This run uses the IHP SG13G2 PDK with a modified .lib file. The gates' delay, capacitance and power values were changed, so the results differ from those of the original IHP SG13G2. The other PDK files (.lef, .gds, wire RC) are unchanged.

**src/rtl/lsu_pkg.sv**
```systemverilog
// Shared constants, state encoding and decode helpers for the load/store controller.
// Build option: LSU_MISALIGN_TRAP_EN selects trap-on-misalign versus forced alignment.
package lsu_pkg;

    localparam logic [2:0] F3_B  = 3'b000;
    localparam logic [2:0] F3_H  = 3'b001;
    localparam logic [2:0] F3_W  = 3'b010;
    localparam logic [2:0] F3_BU = 3'b100;
    localparam logic [2:0] F3_HU = 3'b101;

    typedef enum logic [1:0] {
        IDLE = 2'd0,
        RD   = 2'd1,
        WR   = 2'd2,
        DONE = 2'd3
    } lsu_state_e;

    // Stores only come in signed-width flavours; loads add the unsigned B/H variants.
    function automatic logic f3Legal(input logic isStore, input logic [2:0] f3);
        logic ok;
        ok = 1'b0;
        if (isStore) begin
            ok = (f3 == F3_B) || (f3 == F3_H) || (f3 == F3_W);
        end else begin
            ok = (f3 == F3_B) || (f3 == F3_H) || (f3 == F3_W) ||
                 (f3 == F3_BU) || (f3 == F3_HU);
        end
        return ok;
    endfunction

    function automatic logic f3Misaligned(input logic [2:0] f3, input logic [1:0] lo);
        logic bad;
        bad = 1'b0;
        case (f3[1:0])
            2'b01:   bad = lo[0];
            2'b10:   bad = (lo != 2'b00);
            default: bad = 1'b0;
        endcase
        return bad;
    endfunction

    function automatic logic [1:0] f3AlignLo(input logic [2:0] f3, input logic [1:0] lo);
        logic [1:0] res;
        res = lo;
        case (f3[1:0])
            2'b01:   res = {lo[1], 1'b0};
            2'b10:   res = 2'b00;
            default: res = lo;
        endcase
        return res;
    endfunction

endpackage

```
**src/rtl/lsu_align.sv**
```systemverilog
// Byte/half lane steering: extends load data from a word and merges store data into a word.
module lsu_align
    import lsu_pkg::*;
(
    input  logic [2:0]  i_funct3,
    input  logic [1:0]  i_addrLo,
    input  logic [31:0] i_word,
    input  logic [31:0] i_wdata,
    output logic [31:0] o_loadData,
    output logic [31:0] o_storeData
);

    logic [7:0]  w_byte;
    logic [15:0] w_half;

    assign w_byte = i_word[{i_addrLo, 3'b000} +: 8];
    assign w_half = i_word[{i_addrLo[1], 4'b0000} +: 16];

    always_comb begin
        o_loadData = 32'd0;
        case (i_funct3)
            F3_B:    o_loadData = {{24{w_byte[7]}}, w_byte};
            F3_BU:   o_loadData = {24'd0, w_byte};
            F3_H:    o_loadData = {{16{w_half[15]}}, w_half};
            F3_HU:   o_loadData = {16'd0, w_half};
            F3_W:    o_loadData = i_word;
            default: o_loadData = 32'd0;
        endcase
    end

    // Sub-word stores keep the untouched lanes of the word read back from memory.
    always_comb begin
        o_storeData = i_word;
        case (i_funct3[1:0])
            2'b00:   o_storeData[{i_addrLo, 3'b000} +: 8] = i_wdata[7:0];
            2'b01:   o_storeData[{i_addrLo[1], 4'b0000} +: 16] = i_wdata[15:0];
            2'b10:   o_storeData = i_wdata;
            default: o_storeData = i_word;
        endcase
    end

endmodule

```
**src/rtl/lsu_rmw_ctrl.sv**
```systemverilog
// Load/store controller for a word-only data memory: sub-word loads, RMW sub-word stores, stalls.
// Build option: define LSU_MISALIGN_TRAP_EN to trap misaligned accesses instead of force-aligning them.
module lsu_rmw_ctrl
    import lsu_pkg::*;
#(
    parameter int ADDR_W = 9,
    parameter int DATA_W = 32
) (
    input  logic              clk,
    input  logic              rst_n,
    input  logic              req_valid,
    input  logic              req_we,
    input  logic [2:0]        req_funct3,
    input  logic [31:0]       req_addr,
    input  logic [DATA_W-1:0] req_wdata,
    output logic              stall,
    output logic [DATA_W-1:0] load_data,
    output logic              access_err,
    output logic              mem_read,
    output logic              mem_write,
    output logic [ADDR_W-1:0] mem_addr,
    output logic [DATA_W-1:0] mem_wdata,
    input  logic [DATA_W-1:0] mem_rdata
);

    lsu_state_e        r_state;
    lsu_state_e        w_nextState;
    logic [ADDR_W-1:0] r_addr;
    logic              r_we;
    logic [2:0]        r_funct3;
    logic [DATA_W-1:0] r_wdata;
    logic              r_err;
    logic [DATA_W-1:0] r_rdata;

    logic [ADDR_W-1:0] w_reqAddr;
    logic [ADDR_W-1:0] w_capAddr;
    logic              w_err;
    logic              w_capture;
    logic [DATA_W-1:0] w_loadWord;
    logic [DATA_W-1:0] w_storeWord;
    logic              w_unusedAddrHi;

    assign w_reqAddr      = req_addr[ADDR_W-1:0];
    assign w_unusedAddrHi = ^req_addr[31:ADDR_W];

    always_comb begin
        w_err     = 1'b0;
        w_capAddr = w_reqAddr;
`ifdef LSU_MISALIGN_TRAP_EN
        w_err     = !f3Legal(req_we, req_funct3) ||
                    f3Misaligned(req_funct3, w_reqAddr[1:0]);
        w_capAddr = w_reqAddr;
`else
        w_err     = !f3Legal(req_we, req_funct3);
        w_capAddr = {w_reqAddr[ADDR_W-1:2], f3AlignLo(req_funct3, w_reqAddr[1:0])};
`endif
    end

    always_ff @(posedge clk or negedge rst_n) begin
        if (!rst_n) begin
            r_state <= IDLE;
        end else begin
            r_state <= w_nextState;
        end
    end

    // Full-word stores skip the read; sub-word stores read first so lanes can be merged.
    always_comb begin
        w_nextState = r_state;
        w_capture   = 1'b0;
        case (r_state)
            IDLE: begin
                if (req_valid) begin
                    w_capture = 1'b1;
                    if (w_err) begin
                        w_nextState = DONE;
                    end else if (req_we && (req_funct3 == F3_W)) begin
                        w_nextState = WR;
                    end else begin
                        w_nextState = RD;
                    end
                end
            end
            RD:      w_nextState = r_we ? WR : DONE;
            WR:      w_nextState = DONE;
            DONE:    w_nextState = IDLE;
            default: w_nextState = IDLE;
        endcase
    end

    always_ff @(posedge clk or negedge rst_n) begin
        if (!rst_n) begin
            r_addr   <= '0;
            r_we     <= 1'b0;
            r_funct3 <= 3'd0;
            r_wdata  <= '0;
            r_err    <= 1'b0;
            r_rdata  <= '0;
        end else begin
            if (w_capture) begin
                r_addr   <= w_capAddr;
                r_we     <= req_we;
                r_funct3 <= req_funct3;
                r_wdata  <= req_wdata;
                r_err    <= w_err;
            end
            if (r_state == RD) begin
                r_rdata <= mem_rdata;
            end
        end
    end

    lsu_align u_align (
        .i_funct3    (r_funct3),
        .i_addrLo    (r_addr[1:0]),
        .i_word      (r_rdata),
        .i_wdata     (r_wdata),
        .o_loadData  (w_loadWord),
        .o_storeData (w_storeWord)
    );

    // Memory strobes decode straight from state so an async reset kills a pending write at once.
    always_comb begin
        mem_read   = (r_state == RD);
        mem_write  = (r_state == WR);
        mem_addr   = (mem_read || mem_write) ? {r_addr[ADDR_W-1:2], 2'b00} : '0;
        mem_wdata  = mem_write ? w_storeWord : '0;
        stall      = req_valid && (r_state != DONE);
        access_err = (r_state == DONE) && r_err;
        load_data  = ((r_state == DONE) && !r_we && !r_err) ? w_loadWord : '0;
    end

endmodule

```
**config.mk**
```make
export PLATFORM = ihp-sg13g2
export DESIGN_NAME = lsu_rmw_ctrl
export DESIGN_NICKNAME = d
export VERILOG_FILES = /design/src/rtl/lsu_pkg.sv /design/src/rtl/lsu_align.sv /design/src/rtl/lsu_rmw_ctrl.sv
export SDC_FILE = /design/constraint.sdc
export NUM_CORES = 1
export LEC_CHECK = 0
export BUFFER_PORTS_ARGS = -buffer_cell sg13g2_buf_2
export CAP_MARGIN = 20
export CORE_MARGIN = 20
export CORE_UTILIZATION = 45
export CTS_BUF_LIST = sg13g2_buf_16
export CTS_CLUSTER_SIZE = 4
export DETAILED_ROUTE_END_ITERATION = 10
export LIB_FILES = /design/modified/sg13g2_stdcell_typ_1p20V_25C.lib
export PLACE_DENSITY_LB_ADDON = 0.05
export SLEW_MARGIN = 20
export SYNTH_ARGS = -nofsm -noshare
export SYNTH_HDL_FRONTEND = slang
export SYNTH_SLANG_ARGS = --single-unit
```
**constraint.sdc**
```tcl
create_clock -name clk -period 1.9 [get_ports clk]
set_clock_uncertainty 0.2 [all_clocks]
set_input_delay 0.38 -clock clk [delete_from_list [all_inputs] [get_ports clk]]
set_output_delay 0.38 -clock clk [all_outputs]
set_load 0.005 [all_outputs]
```
**ihp-sg13g2_excerpts/config.mk**
```make
# From ihp-sg13g2/config.mk (excerpt)
# The design's config.mk overrides what is set with ?=.
export DONT_USE_CELLS += \
sg13g2_lgcp_1 \
sg13g2_sighold \
sg13g2_slgcp_1 \
sg13g2_dfrbp_2
export MIN_ROUTING_LAYER    ?= Metal2
export MAX_ROUTING_LAYER    ?= Metal5
```
**ihp-sg13g2_excerpts/tech.lef**
```lef
# From ihp-sg13g2/lef/sg13g2_tech.lef (excerpt)
LAYER Metal2
  TYPE ROUTING ;
  DIRECTION VERTICAL ;
  PITCH 0.48 ;
  WIDTH 0.20 ;
END Metal2
LAYER Metal3
  TYPE ROUTING ;
  DIRECTION HORIZONTAL ;
  PITCH 0.42 ;
  WIDTH 0.20 ;
END Metal3
LAYER Metal4
  TYPE ROUTING ;
  DIRECTION VERTICAL ;
  PITCH 0.48 ;
  WIDTH 0.20 ;
END Metal4
LAYER Metal5
  TYPE ROUTING ;
  DIRECTION HORIZONTAL ;
  PITCH 0.42 ;
  WIDTH 0.20 ;
END Metal5
# From ihp-sg13g2/lef/sg13g2_stdcell.lef (excerpt)
SITE CoreSite
  CLASS CORE ;
  SIZE 0.48 BY 3.78 ;
END CoreSite
```
**ihp-sg13g2_excerpts/setRC.tcl**
```tcl
# From ihp-sg13g2/setRC.tcl (excerpt)
# Resistance in kohm and capacitance in pF, per um of wire. Final timing uses extracted values instead.
set_layer_rc -layer Metal2 -resistance 2.53519E-03 -capacitance 1.69121E-04
set_layer_rc -layer Metal3 -resistance 1.54329E-03 -capacitance 1.82832E-04
set_layer_rc -layer Metal4 -resistance 6.31424E-04 -capacitance 1.66454E-04
set_layer_rc -layer Metal5 -resistance 6.84051E-04 -capacitance 8.57431E-05
set_wire_rc -signal -resistance 2.07259E-03 -capacitance 1.73072E-04
set_wire_rc -clock -resistance 2.48603E-03 -capacitance 1.44812E-04
```
**ihp-sg13g2_excerpts/modified/cells.lib**
```liberty
/* modified .lib: these are not the original PDK's values */
/* An excerpt, not the whole library; the values are the modified ones that the flow read. Cells:
   for some kinds of gate, the type with the most instances after synthesis (run 1). It also covers
   part of the worst setup path after layout (run 1). Some of that path's arcs have their delay
   table, with only the index points near the path's slews and loads. Where several tables fit an
   arc's edges, the slowest sets its delay; tables that set no delay on this path are left out. The
   other tables are samples, cut to their first index points. Other cells, attributes and tables are
   omitted. */
/* /design/modified/sg13g2_stdcell_typ_1p20V_25C.lib (modified) */
library (sg13g2_stdcell_typ_1p20V_25C) {
  delay_model : table_lookup;
  capacitive_load_unit (1,pf);
  leakage_power_unit : "1pW";
  time_unit : "1ns";
  voltage_unit : "1V";
  nom_voltage : 1.2;
  power_lut_template (POWER_7x7ds1) {
    variable_1 : input_transition_time;
    variable_2 : total_output_net_capacitance;
  }
  lu_table_template (TIMING_DELAY_7x7ds1) {
    variable_1 : input_net_transition;
    variable_2 : total_output_net_capacitance;
  }
  power_lut_template (passive_POWER_7x1ds1) {
    variable_1 : input_transition_time;
  }
  cell (sg13g2_a21oi_1) {
    area : 9.072;
    cell_leakage_power : 131.649;
    pin (Y) {
      direction : "output";
      function : "!((A1*A2)+B1)";
      max_capacitance : 0.3;
      timing () {
        related_pin : "B1";
        timing_sense : negative_unate;
        timing_type : combinational;
        when : "(A1 * !A2)";
        cell_rise (TIMING_DELAY_7x7ds1) {
          index_1 ("0.0966, 0.174");
          index_2 ("0.001, 0.0234");
          values ( \
            "0.0657563, 0.196069", \
            "0.0810178, 0.226985" \
          );
        }
      }
      internal_power () {
        related_pin : "B1";
        rise_power (POWER_7x7ds1) {
          index_1 ("0.0186, 0.0966");
          index_2 ("0.001, 0.0234, 0.039");
          values ( \
            "0.00149925, 0.00179838, 0.00177079", \
            "0.00145951, 0.00163201, 0.00166412" \
          );
        }
      }
    }
    pin (A1) {
      direction : "input";
      capacitance : 0.00358656;
    }
    pin (A2) {
      direction : "input";
      capacitance : 0.00362889;
    }
    pin (B1) {
      direction : "input";
      capacitance : 0.00342517;
    }
  }
  cell (sg13g2_and2_1) {
    area : 9.072;
    cell_leakage_power : 138.986;
    pin (X) {
      direction : "output";
      function : "(A*B)";
      max_capacitance : 0.3;
      timing () {
        related_pin : "A";
        timing_sense : positive_unate;
        timing_type : combinational;
        cell_rise (TIMING_DELAY_7x7ds1) {
          index_1 ("0.0186, 0.0966");
          index_2 ("0.001, 0.0234");
          values ( \
            "0.0616567, 0.125626", \
            "0.0915931, 0.156468" \
          );
        }
      }
    }
    pin (A) {
      direction : "input";
      capacitance : 0.00353416;
    }
    pin (B) {
      direction : "input";
      capacitance : 0.00352521;
    }
  }
  cell (sg13g2_buf_1) {
    area : 7.2576;
    cell_leakage_power : 150.031;
    pin (X) {
      direction : "output";
      function : "A";
      max_capacitance : 0.3;
    }
    pin (A) {
      direction : "input";
      capacitance : 0.00285187;
    }
  }
  cell (sg13g2_buf_2) {
    area : 9.072;
    pin (X) {
      direction : "output";
      function : "A";
      max_capacitance : 0.6;
      timing () {
        related_pin : "A";
        timing_sense : positive_unate;
        timing_type : combinational;
        cell_rise (TIMING_DELAY_7x7ds1) {
          index_1 ("0.0186, 0.0966");
          index_2 ("0.001, 0.0468, 0.078");
          values ( \
            "0.0409299, 0.0921275, 0.124076", \
            "0.0682611, 0.120248, 0.152161" \
          );
        }
      }
    }
    pin (A) {
      direction : "input";
      capacitance : 0.00330027;
    }
  }
  cell (sg13g2_dfrbpq_1) {
    area : 48.9888;
    cell_leakage_power : 755.564;
    pin (Q) {
      direction : "output";
      function : "IQ";
      max_capacitance : 0.3;
      timing () {
        related_pin : "CLK";
        timing_sense : non_unate;
        timing_type : rising_edge;
        cell_rise (TIMING_DELAY_7x7ds1) {
          index_1 ("0.0186, 0.0966, 0.174");
          index_2 ("0.0234, 0.039, 0.0648");
          values ( \
            "0.212694, 0.254277, 0.323272", \
            "0.249314, 0.291009, 0.35966", \
            "0.27384, 0.315524, 0.384165" \
          );
        }
      }
    }
    pin (CLK) {
      direction : "input";
      capacitance : 0.00404373;
      internal_power () {
        rise_power (passive_POWER_7x1ds1) {
          index_1 ("0.0186, 0.0966");
          values ( \
            "0.0108259, 0.0104473" \
          );
        }
      }
    }
    pin (D) {
      direction : "input";
      capacitance : 0.00207265;
    }
    pin (RESET_B) {
      direction : "input";
      capacitance : 0.00742652;
    }
    ff (IQ,IQN) {
      clear : "RESET_B'";
      clocked_on : "CLK";
      next_state : "D";
    }
  }
  cell (sg13g2_inv_1) {
    area : 5.4432;
    cell_leakage_power : 102.065;
    pin (Y) {
      direction : "output";
      function : "!(A)";
      max_capacitance : 0.3;
      timing () {
        related_pin : "A";
        timing_sense : negative_unate;
        timing_type : combinational;
        cell_rise (TIMING_DELAY_7x7ds1) {
          index_1 ("0.0186, 0.0966");
          index_2 ("0.001, 0.0234");
          values ( \
            "0.0129558, 0.053485", \
            "0.025095, 0.0802488" \
          );
        }
      }
    }
    pin (A) {
      direction : "input";
      capacitance : 0.00295347;
    }
  }
  cell (sg13g2_mux2_1) {
    area : 18.144;
    cell_leakage_power : 342.411;
    pin (X) {
      direction : "output";
      function : "(!S*A0)+(S*A1)";
      max_capacitance : 0.3;
      timing () {
        related_pin : "A0";
        timing_sense : positive_unate;
        timing_type : combinational;
        cell_rise (TIMING_DELAY_7x7ds1) {
          index_1 ("0.0186, 0.0966, 0.174");
          index_2 ("0.001, 0.0234, 0.039");
          values ( \
            "0.087094, 0.164946, 0.213881", \
            "0.126244, 0.204463, 0.253504", \
            "0.152886, 0.232089, 0.281288" \
          );
        }
      }
      internal_power () {
        related_pin : "S";
        rise_power (POWER_7x7ds1) {
          index_1 ("0.0186, 0.0966");
          index_2 ("0.001, 0.0234, 0.039");
          values ( \
            "0.00934907, 0.00974109, 0.00976942", \
            "0.00925499, 0.00962713, 0.00968728" \
          );
        }
      }
    }
    pin (A0) {
      direction : "input";
      capacitance : 0.00319763;
    }
    pin (A1) {
      direction : "input";
      capacitance : 0.0033173;
    }
    pin (S) {
      direction : "input";
      capacitance : 0.00580786;
    }
  }
  cell (sg13g2_nand2_1) {
    area : 7.2576;
    cell_leakage_power : 155.992;
    pin (Y) {
      direction : "output";
      function : "!(A*B)";
      max_capacitance : 0.3;
    }
    pin (A) {
      direction : "input";
      capacitance : 0.00409802;
    }
    pin (B) {
      direction : "input";
      capacitance : 0.00422893;
    }
  }
  cell (sg13g2_nand2_2) {
    area : 10.8864;
    pin (Y) {
      direction : "output";
      function : "!(A*B)";
      max_capacitance : 0.6;
      timing () {
        related_pin : "B";
        timing_sense : negative_unate;
        timing_type : combinational;
        cell_fall (TIMING_DELAY_7x7ds1) {
          index_1 ("0.0966, 0.174");
          index_2 ("0.001, 0.0468");
          values ( \
            "0.0516199, 0.153138", \
            "0.0636537, 0.181533" \
          );
        }
      }
    }
    pin (A) {
      direction : "input";
      capacitance : 0.0079401;
    }
    pin (B) {
      direction : "input";
      capacitance : 0.00811264;
    }
  }
  cell (sg13g2_nand2b_2) {
    area : 14.5152;
    pin (Y) {
      direction : "output";
      function : "!(!A_N*B)";
      max_capacitance : 0.6;
      timing () {
        related_pin : "A_N";
        timing_sense : positive_unate;
        timing_type : combinational;
        cell_fall (TIMING_DELAY_7x7ds1) {
          index_1 ("0.0966, 0.174");
          index_2 ("0.001, 0.0468, 0.078");
          values ( \
            "0.110148, 0.203968, 0.264112", \
            "0.133685, 0.228659, 0.288825" \
          );
        }
      }
    }
    pin (A_N) {
      direction : "input";
      capacitance : 0.00312355;
    }
    pin (B) {
      direction : "input";
      capacitance : 0.00797424;
    }
  }
  cell (sg13g2_nor2b_1) {
    area : 9.072;
    cell_leakage_power : 152.402;
    pin (Y) {
      direction : "output";
      function : "!(A+!B_N)";
      max_capacitance : 0.3;
      timing () {
        related_pin : "A";
        timing_sense : negative_unate;
        timing_type : combinational;
        cell_rise (TIMING_DELAY_7x7ds1) {
          index_1 ("0.0186, 0.0966");
          index_2 ("0.001, 0.0234, 0.039");
          values ( \
            "0.02084, 0.0991719, 0.152371", \
            "0.0343699, 0.119982, 0.173249" \
          );
        }
      }
    }
    pin (A) {
      direction : "input";
      capacitance : 0.00312812;
    }
    pin (B_N) {
      direction : "input";
      capacitance : 0.00242455;
    }
  }
  cell (sg13g2_o21ai_1) {
    area : 9.072;
    cell_leakage_power : 234.284;
    pin (Y) {
      direction : "output";
      function : "!((A1+A2)*B1)";
      max_capacitance : 0.3;
      timing () {
        related_pin : "A1";
        timing_sense : negative_unate;
        timing_type : combinational;
        cell_rise (TIMING_DELAY_7x7ds1) {
          index_1 ("0.0186, 0.0966, 0.174");
          index_2 ("0.001, 0.0234");
          values ( \
            "0.0447838, 0.14983", \
            "0.0638834, 0.171541", \
            "0.0763023, 0.190123" \
          );
        }
      }
    }
    pin (A1) {
      direction : "input";
      capacitance : 0.00485503;
    }
    pin (A2) {
      direction : "input";
      capacitance : 0.00481046;
    }
    pin (B1) {
      direction : "input";
      capacitance : 0.00462187;
    }
  }
  cell (sg13g2_or2_1) {
    area : 9.072;
    cell_leakage_power : 209.109;
    pin (X) {
      direction : "output";
      function : "(A+B)";
      max_capacitance : 0.3;
    }
    pin (A) {
      direction : "input";
      capacitance : 0.00264156;
    }
    pin (B) {
      direction : "input";
      capacitance : 0.00245792;
    }
  }
  cell (sg13g2_or3_1) {
    area : 12.7008;
    pin (X) {
      direction : "output";
      function : "(A+B+C)";
      max_capacitance : 0.3;
      timing () {
        related_pin : "C";
        timing_sense : positive_unate;
        timing_type : combinational;
        cell_fall (TIMING_DELAY_7x7ds1) {
          index_1 ("0.0186, 0.0966");
          index_2 ("0.0234, 0.039");
          values ( \
            "0.198602, 0.239314", \
            "0.229677, 0.270068" \
          );
        }
      }
    }
    pin (A) {
      direction : "input";
      capacitance : 0.00277583;
    }
    pin (B) {
      direction : "input";
      capacitance : 0.00270456;
    }
    pin (C) {
      direction : "input";
      capacitance : 0.0025713;
    }
  }
  cell (sg13g2_tielo) {
    area : 7.2576;
    cell_leakage_power : 60.7404;
    pin (L_LO) {
      direction : "output";
      function : "0";
    }
  }
  cell (sg13g2_xnor2_1) {
    area : 14.5152;
    cell_leakage_power : 395.377;
    pin (Y) {
      direction : "output";
      function : "!(A^B)";
      max_capacitance : 0.3;
      timing () {
        related_pin : "A";
        timing_sense : non_unate;
        timing_type : combinational;
        cell_rise (TIMING_DELAY_7x7ds1) {
          index_1 ("0.0186, 0.0966");
          index_2 ("0.001, 0.0234");
          values ( \
            "0.0543961, 0.186415", \
            "0.0819378, 0.218583" \
          );
        }
      }
    }
    pin (A) {
      direction : "input";
      capacitance : 0.00663371;
    }
    pin (B) {
      direction : "input";
      capacitance : 0.00600421;
    }
  }
}
```
# results with the modified .lib
---- After elaboration in Yosys (flattened, before gate mapping) ----
Index checks and enable logic that the tools add are counted.
cells by class
  reductions and logical operators ........ 17
  add/subtract/negate cells ............... 2
  equal/unequal tests ..................... 17
  shift operators ......................... 6
  muxes and demuxes ....................... 16
operator list
  operator                                                count
  one-hot mux 32 bit (5 select lines)                     1
  one-hot mux 32 bit (3 select lines)                     1
  bitwise mux 32 bit                                      2
  2-to-1 mux 32 bit                                       2
  variable shift 16 x 7 -> 32 bit (first input constant)  1
  variable shift 8 x 7 -> 32 bit (first input constant)   1
  indexed part select 16 x 7 -> 32 bit                    1
  indexed part select 32 x 6 -> 16 bit                    1
  indexed part select 32 x 6 -> 8 bit                     1
  indexed part select 8 x 7 -> 32 bit                     1
  negator 5 -> 7 bit                                      2
  == test 3 bit (second input constant)                   4
  2-to-1 mux 9 bit                                        1
  == test 2 bit (second input constant)                   4
  one-hot mux 2 bit (4 select lines)                      1
  == test 2 x 1 -> 1 bit (second input constant)          3
  == test 3 x 1 -> 1 bit (second input constant)          2
  == test 3 x 2 -> 1 bit (second input constant)          2
  zero test 3 bit                                         2
  2-to-1 mux 2 bit                                        3
  logical AND 1 bit                                       5
  logical OR 1 bit                                        5
  zero test 2 bit                                         2
  2-to-1 mux 1 bit                                        4
  other kinds (3)                                         6
word-level totals
  register bits after elaboration ......... 80
  output and inout bits ................... 77
  logic and storage cells ................. 65
  input port bits ......................... 103

---- Logic depth before layout (Yosys ltp) ----
Gate-level depths: netlist (run 1).
  word-level depth ........................ 9
  depth in mapped cells ................... 8
  mapped depth without buffers ............ 4

---- Hierarchy ----
A second synthesis (run 1) with hierarchy kept.
unflattened totals
  cell total of the unflattened synthesis .. 518
  area, all modules ....................... 9048.6 um^2
by module, submodules not included
  module        cells an instance  times used  area an instance (um^2)  sequential area each (um^2)
  lsu_rmw_ctrl  274                1           6608.0                   3919.1
  lsu_align     244                1           2440.6                   0.0

---- Worst setup path before layout (run 1) ----
No wires, ideal clock.
  path kind ............................... reg-to-output
  start point ............................. register r_state[1]
  end point ............................... output load_data[21]
  setup slack ............................. 0.544 ns
  path buffers ............................ 2
  data arrival time ....................... 0.776 ns
  stages on the path, launching flop included .. 7
  data required time ...................... 1.320 ns
  path through ............................ dfrbpq_1 > nand2_2 > or3_1 > buf_4 > nand2b_2 > buf_8 > a21oi_2
between the ends
  word-level cells in the longest chain between the ends .. 4
ends and longest elaborated chain
  element                          line                 text
  start: declaration               lsu_rmw_ctrl.sv:26   lsu_state_e r_state;
  start signal: assignment         lsu_rmw_ctrl.sv:63   r_state <= w_nextState;
  == test 2 bit                    lsu_rmw_ctrl.sv:130  load_data = ((r_state == DONE) && !r_we && !r_err) ? w_loadWord : '0;
  logical AND 1 bit (2 in series)  lsu_rmw_ctrl.sv:130
  2-to-1 mux 32 bit                lsu_rmw_ctrl.sv:130
  end: declaration                 lsu_rmw_ctrl.sv:17   output logic [DATA_W-1:0] load_data,
No other way between the ends.

---- Worst setup path in the final report (run 1) ----
  start point ............................. register r_state[1]
  end point ............................... output load_data[31]
Same word-level chain as after synthesis.

---- The excerpt's cells in the synthesized netlist (run 1) ----
cells by type
  cell type                      count  area of all instances (um^2)
  dfrbpq_1                       80     3919.1
  mux2_1                         76     1378.9
  nand2_1                        76     551.6
  a21oi_1                        72     653.2
  nor2b_1                        37     335.7
  o21ai_1                        31     281.2
  buf_1                          21     152.4
  buf_2                          20     181.4
  inv_1                          18     98.0
  and2_1                         14     127.0
  or2_1                          9      81.6
  nand2b_2                       1      14.5
  xnor2_1                        1      14.5
  or3_1                          1      12.7
  nand2_2                        1      10.9
  tielo                          1      7.3
  types not in the excerpt (11)  113    1304.8
  all cells                      572    9124.8

---- Slew, load and delay along the final worst setup path (run 1) ----
With extracted wires. A load is pins plus wire; the timer also models wire resistance, so a delay can differ from the table's value at that load.
launch
  path kind ............................... reg-to-output
  launch clock arrival .................... 0.1620 ns
arcs
  cell type  pins      transitions   wire delay to the input (ns)  input transition (ns)  load (pF)  arc delay (ns)  arrival at the output (ns)
  dfrbpq_1   CLK -> Q  rise -> rise  0.0000                        0.0173                 0.0340     0.2400          0.4020
  nand2_2    B -> Y    rise -> fall  0.0005                        0.1373                 0.0135     0.0880          0.4905
  or3_1      C -> X    fall -> fall  0.0002                        0.0625                 0.0356     0.2468          0.7375
  nand2b_2   A_N -> Y  fall -> fall  0.0017                        0.1361                 0.0154     0.1519          0.8911
  buf_1      A -> X    fall -> fall  0.0001                        0.0600                 0.0516     0.1375          1.0288
  a21oi_1    B1 -> Y   fall -> rise  0.0002                        0.1198                 0.0044     0.0906          1.1195
  buf_2      A -> X    rise -> rise  0.0000                        0.0711                 0.0092     0.0686          1.1881
end of the path
  data arrival time ....................... 1.1883 ns
  data required time ...................... 1.3200 ns
  setup slack ............................. 0.1317 ns

# results with the modified .lib
==> Flow_metrics.wiki, run 1 <==
{| class="wikitable"
! Metric !! Value
|-
| Result of the run || finished, violations left
|-
| Violations in the final reports || fanout limit
|-
| Total of flip-flops plus latches after synthesis || 80
|-
| Number of rows in the core area || 36
|-
| Worst-margin pin slew || 0.250 ns
|-
| Max clock buf depth || 2
|-
| Largest net degree at the start of global routing || 17
|-
| Setup repair bufs after CTS || 0
|-
| Die Ht || 182 µm
|-
| Total grt overflow || 0
|-
| Number of distinct standard cells referenced by the synthesized netlist || 27
|-
| TritonCTS clock tree || done
|-
| Final number of hold-violating endpoints || 0
|-
| Combined area of all synthesized cells || 9130 µm²
|-
| Class of the worst hold path || reg -> reg
|-
| Global-route usage over all layers || 9.24%
|-
| Leakage power || 658 nW
|-
| Setup TNS || 0 ns
|-
| Wire length on Metal4 || 616 µm
|-
| Highest achievable clock rate || 566 MHz
|-
| Most area-consuming cells after synthesis || sg13g2_dfrbpq_1, sg13g2_mux2_1, sg13g2_a21oi_1
|-
| Master cell of the clock root buffer || sg13g2_buf_16
|-
| Total number of clock tree sinks || 80
|-
| Cell count after synthesis || 572
|-
| CTS clk-pin slew, worst paths || 0.02 ns
|-
| Yosys warning count || 1
|-
| Post-Route Hold Slack || 0.120 ns
|-
| Wirelength per Cell || 30.3 µm
|-
| Wire length reported by the detailed router || 23200 µm
|-
| Top Layer Used || Metal5
|-
| CTS Hold Buffers Added || 0
|-
| Area added between synthesis and finish || 24.1%
|-
| Residual DRC || 0
|-
| Number of input and output port buffers inserted || 154
|-
| Count of H-tree levels built during CTS || 4
|-
| Final setup vio count || 0
|-
| Worst IR Drop VDD || 0.0128 V
|-
| Starting DRT DRC Count || 197
|-
| Core ar. || 19300 µm²
|-
| Detailed Routing Iterations Pass 1 || 4
|-
| Fraction of final layout cells with drive strength greater than 1 || 25.2%
|-
| Final HPWL from detailed placement || 19300 µm
|-
| Sum of routed wire segments on Metal2 || 11600 µm
|-
| Sequential-to-total area share from yosys stat || 42.9%
|-
| I/O Pins || 180
|-
| Crit path time final || 1.77 ns
|-
| Slew Limit Headroom || 90.0%
|-
| Vias per std cell || 6.10
|-
| Max-fanout violation count || 1
|-
| Metal3 Wirelength || 11000 µm
|-
| Arrival time at the worst endpoint || 1.19 ns
|-
| Number of well taps || 0
|-
| Placer Congestion || 0.556
|-
| RSZ-0062 raised after global routing || false
|-
| Vias after detailed routing || 4669
|-
| Post-Synthesis Mean Instance Area || 16.0 µm²
|-
| Yosys top cell by area || sg13g2_dfrbpq_1
|-
| Remaining number of nets flagged by the antenna check after routing || 0
|-
| Critical path class || reg -> out
|-
| Max-capacitance violation count || 0
|-
| Worst Setup Start Kind || flip-flop
|-
| CP Max Fanout || 7
|-
| Antenna fix cells || 0
|-
| Skew-Pair Late Insertion Delay || 0.16 ns
|-
| Slew Viols, Final || 0
|-
| Number of antenna violations at the first check in global routing || 0
|-
| First-pass GRT wire length || 34400 µm
|-
| Post-CTS Resized || 0
|-
| Kind of end point of the critical path || output pin
|-
| Share of the synthesized area in the top cell type || 42.9%
|-
| Dominant register cell in the synthesized netlist || sg13g2_dfrbpq_1
|-
| Required time reported for the critical path endpoint || 1.32 ns
|-
| Power density over cell area || 829 nW/µm²
|-
| Number of buffers created by CTS || 17
|-
| Number of nets in the finished design || 871
|-
| Initial standard-cell utilization of the core || 47.2%
|-
| Die area || 33300 µm²
|-
| Final worst path period share || 93.1%
|-
| Via count of the first global-routing pass || 4790
|-
| Horizontal extent of the die || 182 µm
|}
-- critical path: stages (launching register included) --
cell	delay, ns
sg13g2_dfrbpq_1	0.24
sg13g2_nand2_2	0.09
sg13g2_or3_1	0.25
sg13g2_nand2b_2	0.15
sg13g2_buf_1	0.14
sg13g2_a21oi_1	0.09
sg13g2_buf_2	0.07
-- cells in the final DEF, fill, tap and decap left out, types with 10 or more instances in the layout --
cell type,synthesis,final
sg13g2_buf_16,0,17
sg13g2_a21oi_1,72,72
sg13g2_nor2b_1,37,37
sg13g2_buf_1,21,69
sg13g2_nor3_1,11,11
sg13g2_a21oi_2,13,13
sg13g2_nand2b_1,13,13
sg13g2_and2_1,14,14
sg13g2_and3_1,10,10
sg13g2_mux2_1,76,76
sg13g2_dfrbpq_1,80,80
sg13g2_nand2_1,76,76
sg13g2_buf_2,20,160
sg13g2_a22oi_1,42,42
sg13g2_o21ai_1,31,31
sg13g2_inv_1,18,18
-- stage by stage --
step	cells	utilization [%]	setup WS [ns]	total power, mW	cell area [µm²]
2_1_floorplan	573	-	0.544	6.62	9130
3_3_place_gp	748	54.5	0.287	7.78	10500
3_5_place_dp	748	54.5	0.280	7.86	10500
4_1_cts	765	58.5	0.0970	9.42	11300
5_1_grt	766	58.6	0.0121	9.96	11300
6_report	766	58.6	0.132	9.38	11300
-- registers in the layout, indices dropped and copies added, names as in the netlist --
name      count
r_rdata      32
r_err         1
r_state       2
r_funct3      3
r_wdata      32
r_addr        9
r_we          1
-- report_power, final --
| part | total, mW | internal [mW] | switching, mW |
|---|---|---|---|
| combinational | 3.75 | 1.55 | 2.20 |
| clock | 1.52 | 0.855 | 0.668 |
| sequential | 4.12 | 3.39 | 0.725 |
| total | 9.38 | 5.79 | 3.59 |
-- synthesized netlist by cell type (11+ instances only) --
library cell     number
sg13g2_dfrbpq_1      80
sg13g2_mux2_1        76
sg13g2_nand2_1       76
sg13g2_a21oi_1       72
sg13g2_a22oi_1       42
sg13g2_nor2b_1       37
sg13g2_o21ai_1       31
sg13g2_buf_1         21
sg13g2_buf_2         20
sg13g2_inv_1         18
sg13g2_and2_1        14
sg13g2_a21oi_2       13
sg13g2_nand2b_1      13
sg13g2_nor3_1        11
-- per-layer routing --
layer   GRT usage, %  up-vias
Metal5             0        -
Metal1             -     2430
Metal3          15.6       97
Metal4             0        2
Metal2          22.1     2140
-- path summary, 6_finish.rpt --
path / startpoint / end / slack, ns / depth (start not counted)
setup / recovery: r_state[1]$_DFFE_PN0P_ / load_data[31] / 0.13 / 6
hold / removal: r_we$_DFFE_PN0P_ / r_state[0]$_DFFE_PN0P_ / 0.12 / 2
setup reg to reg: r_state[0]$_DFFE_PN0P_ / r_rdata[6]$_DFFE_PN0P_ / 0.53 / 5
hold reg to reg: r_we$_DFFE_PN0P_ / r_state[0]$_DFFE_PN0P_ / 0.12 / 2
max in group asynchronous: rst_n / r_rdata[25]$_DFFE_PN0P_ / 0.80 / 3
min in group asynchronous: rst_n / r_wdata[26]$_DFFE_PN0P_ / 0.23 / 1
-- cell type report --
cell class                 instances  area [µm²]
clock buffer                      17         771
fill                            1086        8010
inverter                          18        98.0
multi-input combinational        419        4550
sequential                        80        3920
tie                                2        14.5
timing repair buffer             230        1970
-- cells by family (layout without fill, tap and decap cells) --
kind of cell / Yosys count / count (layout) / share of synthesized area, %
muxes: 76 / 76 / 15.1
other: 1 / 2 / 0.0795
AOI/OAI and AO/OA: 160 / 160 / 17.6
buffers and inverters: 72 / 265 / 7.10
xor gates and xnor gates: 1 / 1 / 0.159
and+or+nand+nor: 182 / 182 / 17.0
DFF: 80 / 80 / 42.9
Note: power is estimated with default switching activity, not from simulation.
==> run 2, diff against run 1 <==
CTS_BUF_LIST = sg13g2_buf_8   (was sg13g2_buf_16)
# results with the modified .lib
==> Flow_metrics.wiki, run 2 (same netlist as run 1, synthesis figures left out) <==
{| class="wikitable"
! Metric !! Value
|-
| Result of the run || finished, violations left
|-
| Violations in the final reports || fanout limit
|-
| CTS clk-pin slew, worst paths || 0.02 ns (about the same)
|-
| Worst IR Drop VDD || 0.0126 V (-1.6%)
|-
| Number of well taps || 0 (unchanged)
|-
| Max-capacitance violation count || 0 (unchanged)
|-
| Slew Limit Headroom || 89.8% (-0.24 points)
|-
| Metal3 Wirelength || 10900 µm (-0.57%)
|-
| Master cell of the clock root buffer || sg13g2_buf_8
|-
| Critical path's largest stage delay || 0.19 ns (-0.06 ns)
|-
| Die Ht || 182 µm (unchanged)
|-
| Count of H-tree levels built during CTS || 4 (unchanged)
|-
| Post-route non-filler standard cell count || 766 (unchanged)
|-
| TritonCTS clock tree || done
|-
| Placed cell count || 748 (unchanged)
|-
| Max-fanout violation count || 1 (unchanged)
|-
| Vias after detailed routing || 4660 (-0.19%)
|-
| Crit path time final || 1.78 ns (+0.0137 ns)
|-
| Cell seen most often among critical-path stages || sg13g2_buf_1
|-
| Placer Congestion || 0.556 (unchanged)
|-
| Residual DRC || 0 (unchanged)
|-
| Detailed Routing Iterations Pass 1 || 5 (+1)
|-
| Final HPWL from detailed placement || 19300 µm (unchanged)
|-
| Final worst path period share || 93.8% (+0.72 points)
|-
| Largest net degree at the start of global routing || 17 (unchanged)
|-
| Area added between synthesis and finish || 20.0%
|-
| Skew-Pair Late Insertion Delay || 0.17 ns (about the same)
|-
| Standard cell with the maximum stage delay on the critical path || sg13g2_nor2b_1
|-
| Core ar. || 19300 µm² (unchanged)
|-
| Post-CTS Resized || 0 (unchanged)
|-
| Critical path class || reg -> out
|-
| Number of rows in the core area || 36 (unchanged)
|-
| Global-route usage over all layers || 9.22% (-0.018 points)
|-
| Sum of routed wire segments on Metal2 || 11500 µm (-0.53%)
|-
| Worst Setup Start Kind || flip-flop
|-
| Number of nets in the finished design || 871 (unchanged)
|-
| Total number of clock tree sinks || 80 (unchanged)
|-
| Fraction of final layout cells with drive strength greater than 1 || 25.2% (unchanged)
|-
| Class of the worst hold path || reg -> reg
|-
| Critical path, cell by cell || buf_1 > nor2b_1 > and2_1 > buf_1 > a22oi_1 > a21oi_1 > buf_2
|-
| Total grt overflow || 0 (unchanged)
|-
| First-pass GRT wire length || 34300 µm (-0.31%)
|-
| CTS Hold Buffers Added || 0 (unchanged)
|-
| I/O Pins || 180 (unchanged)
|-
| Number of buffers created by CTS || 17 (unchanged)
|-
| Antenna fix cells || 0 (unchanged)
|-
| Highest achievable clock rate || 561 MHz (-0.77%)
|-
| Horizontal extent of the die || 182 µm (unchanged)
|-
| Post-layout utilization of the core || 56.6% (-1.9 points)
|-
| Worst-margin pin slew || 0.256 ns (+0.00598 ns)
|-
| Vias per std cell || 6.08 (-0.19%)
|-
| Leakage power || 668 nW (+1.5%)
|-
| Most frequent standard cell in the layout excluding fill and tap cells || sg13g2_buf_2
|-
| Remaining number of nets flagged by the antenna check after routing || 0 (unchanged)
|-
| Initial standard-cell utilization of the core || 47.2% (unchanged)
|-
| CP Max Fanout || 8 (+1)
|-
| Final setup vio count || 0 (unchanged)
|-
| Slew Viols, Final || 0 (unchanged)
|-
| Die area || 33300 µm² (unchanged)
|-
| Number of antenna violations at the first check in global routing || 0 (unchanged)
|-
| Wire length reported by the detailed router || 23100 µm (-0.53%)
|-
| Via count of the first global-routing pass || 4786 (-0.084%)
|-
| Final number of hold-violating endpoints || 0 (unchanged)
|-
| Power density over cell area || 805 nW/µm² (-2.9%)
|-
| Number of input and output port buffers inserted || 154 (unchanged)
|-
| Wirelength per Cell || 30.2 µm (-0.53%)
|-
| Arrival time at the worst endpoint || 1.20 ns (about the same)
|-
| Max clock buf depth || 2 (unchanged)
|-
| Starting DRT DRC Count || 197 (unchanged)
|-
| Kind of end point of the critical path || output pin
|-
| Wire length on Metal4 || 630 µm (+2.3%)
|-
| Highest-count cells in the layout ignoring fill and taps || sg13g2_buf_2, sg13g2_dfrbpq_1, sg13g2_mux2_1, sg13g2_nand2_1, sg13g2_a21oi_1
|-
| Top flop regs || r_rdata: 32 flops, r_wdata: 32 flops, r_addr: 9 flops
|-
| Required time reported for the critical path endpoint || 1.32 ns (about the same)
|}
==> run 2: cell count changes in the layout (fill, tap and decap cells not counted) <==
cell and change:
sg13g2_buf_16 -17, sg13g2_buf_8 +17
==> run 2: worst max-delay path: cells and delay by family (launching register included) <==
| kind | cells | cell delay [ns] |
|---|---|---|
| AO/OA/AOI/OAI | 2 | 0.20 |
| buffers and inverters | 3 | 0.30 |
| flip-flops | 1 | 0.17 |
| AND/OR/NAND/NOR | 2 | 0.35 |
==> run 2: through the flow <==
step	total power, mW	worst slack, ns	instance area [µm²]	hold slack, ns	setup TNS [ns]
floorplan	6.62	0.544	9130	0.0758	0
global placement	7.78	0.287	10500	0.109	0
detailed placement	7.86	0.280	10500	0.112	0
CTS	8.86	0.0830	10900	0.119	0
global route	9.39	-0.000742	11000	0.130	-0.000742
finish	8.81	0.118	11000	0.121	0
==> run 2: power by group <==
part	switching [mW]	internal (mW)	total, mW
sequential	0.721	3.39	4.11
combinational	2.19	1.55	3.74
clock	0.532	0.432	0.965
==> run 2: layout make-up <==
type | instances | area, µm²
flip-flops and latches | 80 | 3920
multi-input cells | 419 | 4550
clock buffers | 17 | 401
repair buffers | 230 | 1970
inverters | 18 | 98.0
tie cells | 2 | 14.5
fillers | 1110 | 8380
==> run 2: layer usage <==
metal | part of all wire, % | track usage [%] | vias up
Metal2 | 50 | 22.3 | 2114
Metal5 | 0 | 0 | -
Metal4 | 2.7 | 0 | 0
Metal1 | - | - | 2432
Metal3 | 47 | 15.4 | 114
==> run 2: what timing repair did <==
| item | in CTS | in global routing |
|---|---|---|
| setup buffers | 0 | 1 |
| hold endpoints to repair | 0 | 0 |
| setup endpoints to repair | 0 | 8 |
==> run 2: path summary, 6_finish.rpt <==
| path | start | endpoint | slack [ns] | cells after the start |
|---|---|---|---|---|
| setup reg to reg | r_state[0]$_DFFE_PN0P_ | r_rdata[6]$_DFFE_PN0P_ | 0.52 | 5 |
| hold reg to reg | r_we$_DFFE_PN0P_ | r_state[0]$_DFFE_PN0P_ | 0.12 | 2 |
| setup / recovery | r_funct3[0]$_DFFE_PN0P_ | load_data[8] | 0.12 | 7 |
| hold / removal | r_we$_DFFE_PN0P_ | r_state[0]$_DFFE_PN0P_ | 0.12 | 2 |
| max in group asynchronous | rst_n | r_rdata[25]$_DFFE_PN0P_ | 0.81 | 3 |
| min in group asynchronous | rst_n | r_wdata[31]$_DFFE_PN0P_ | 0.23 | 1 |
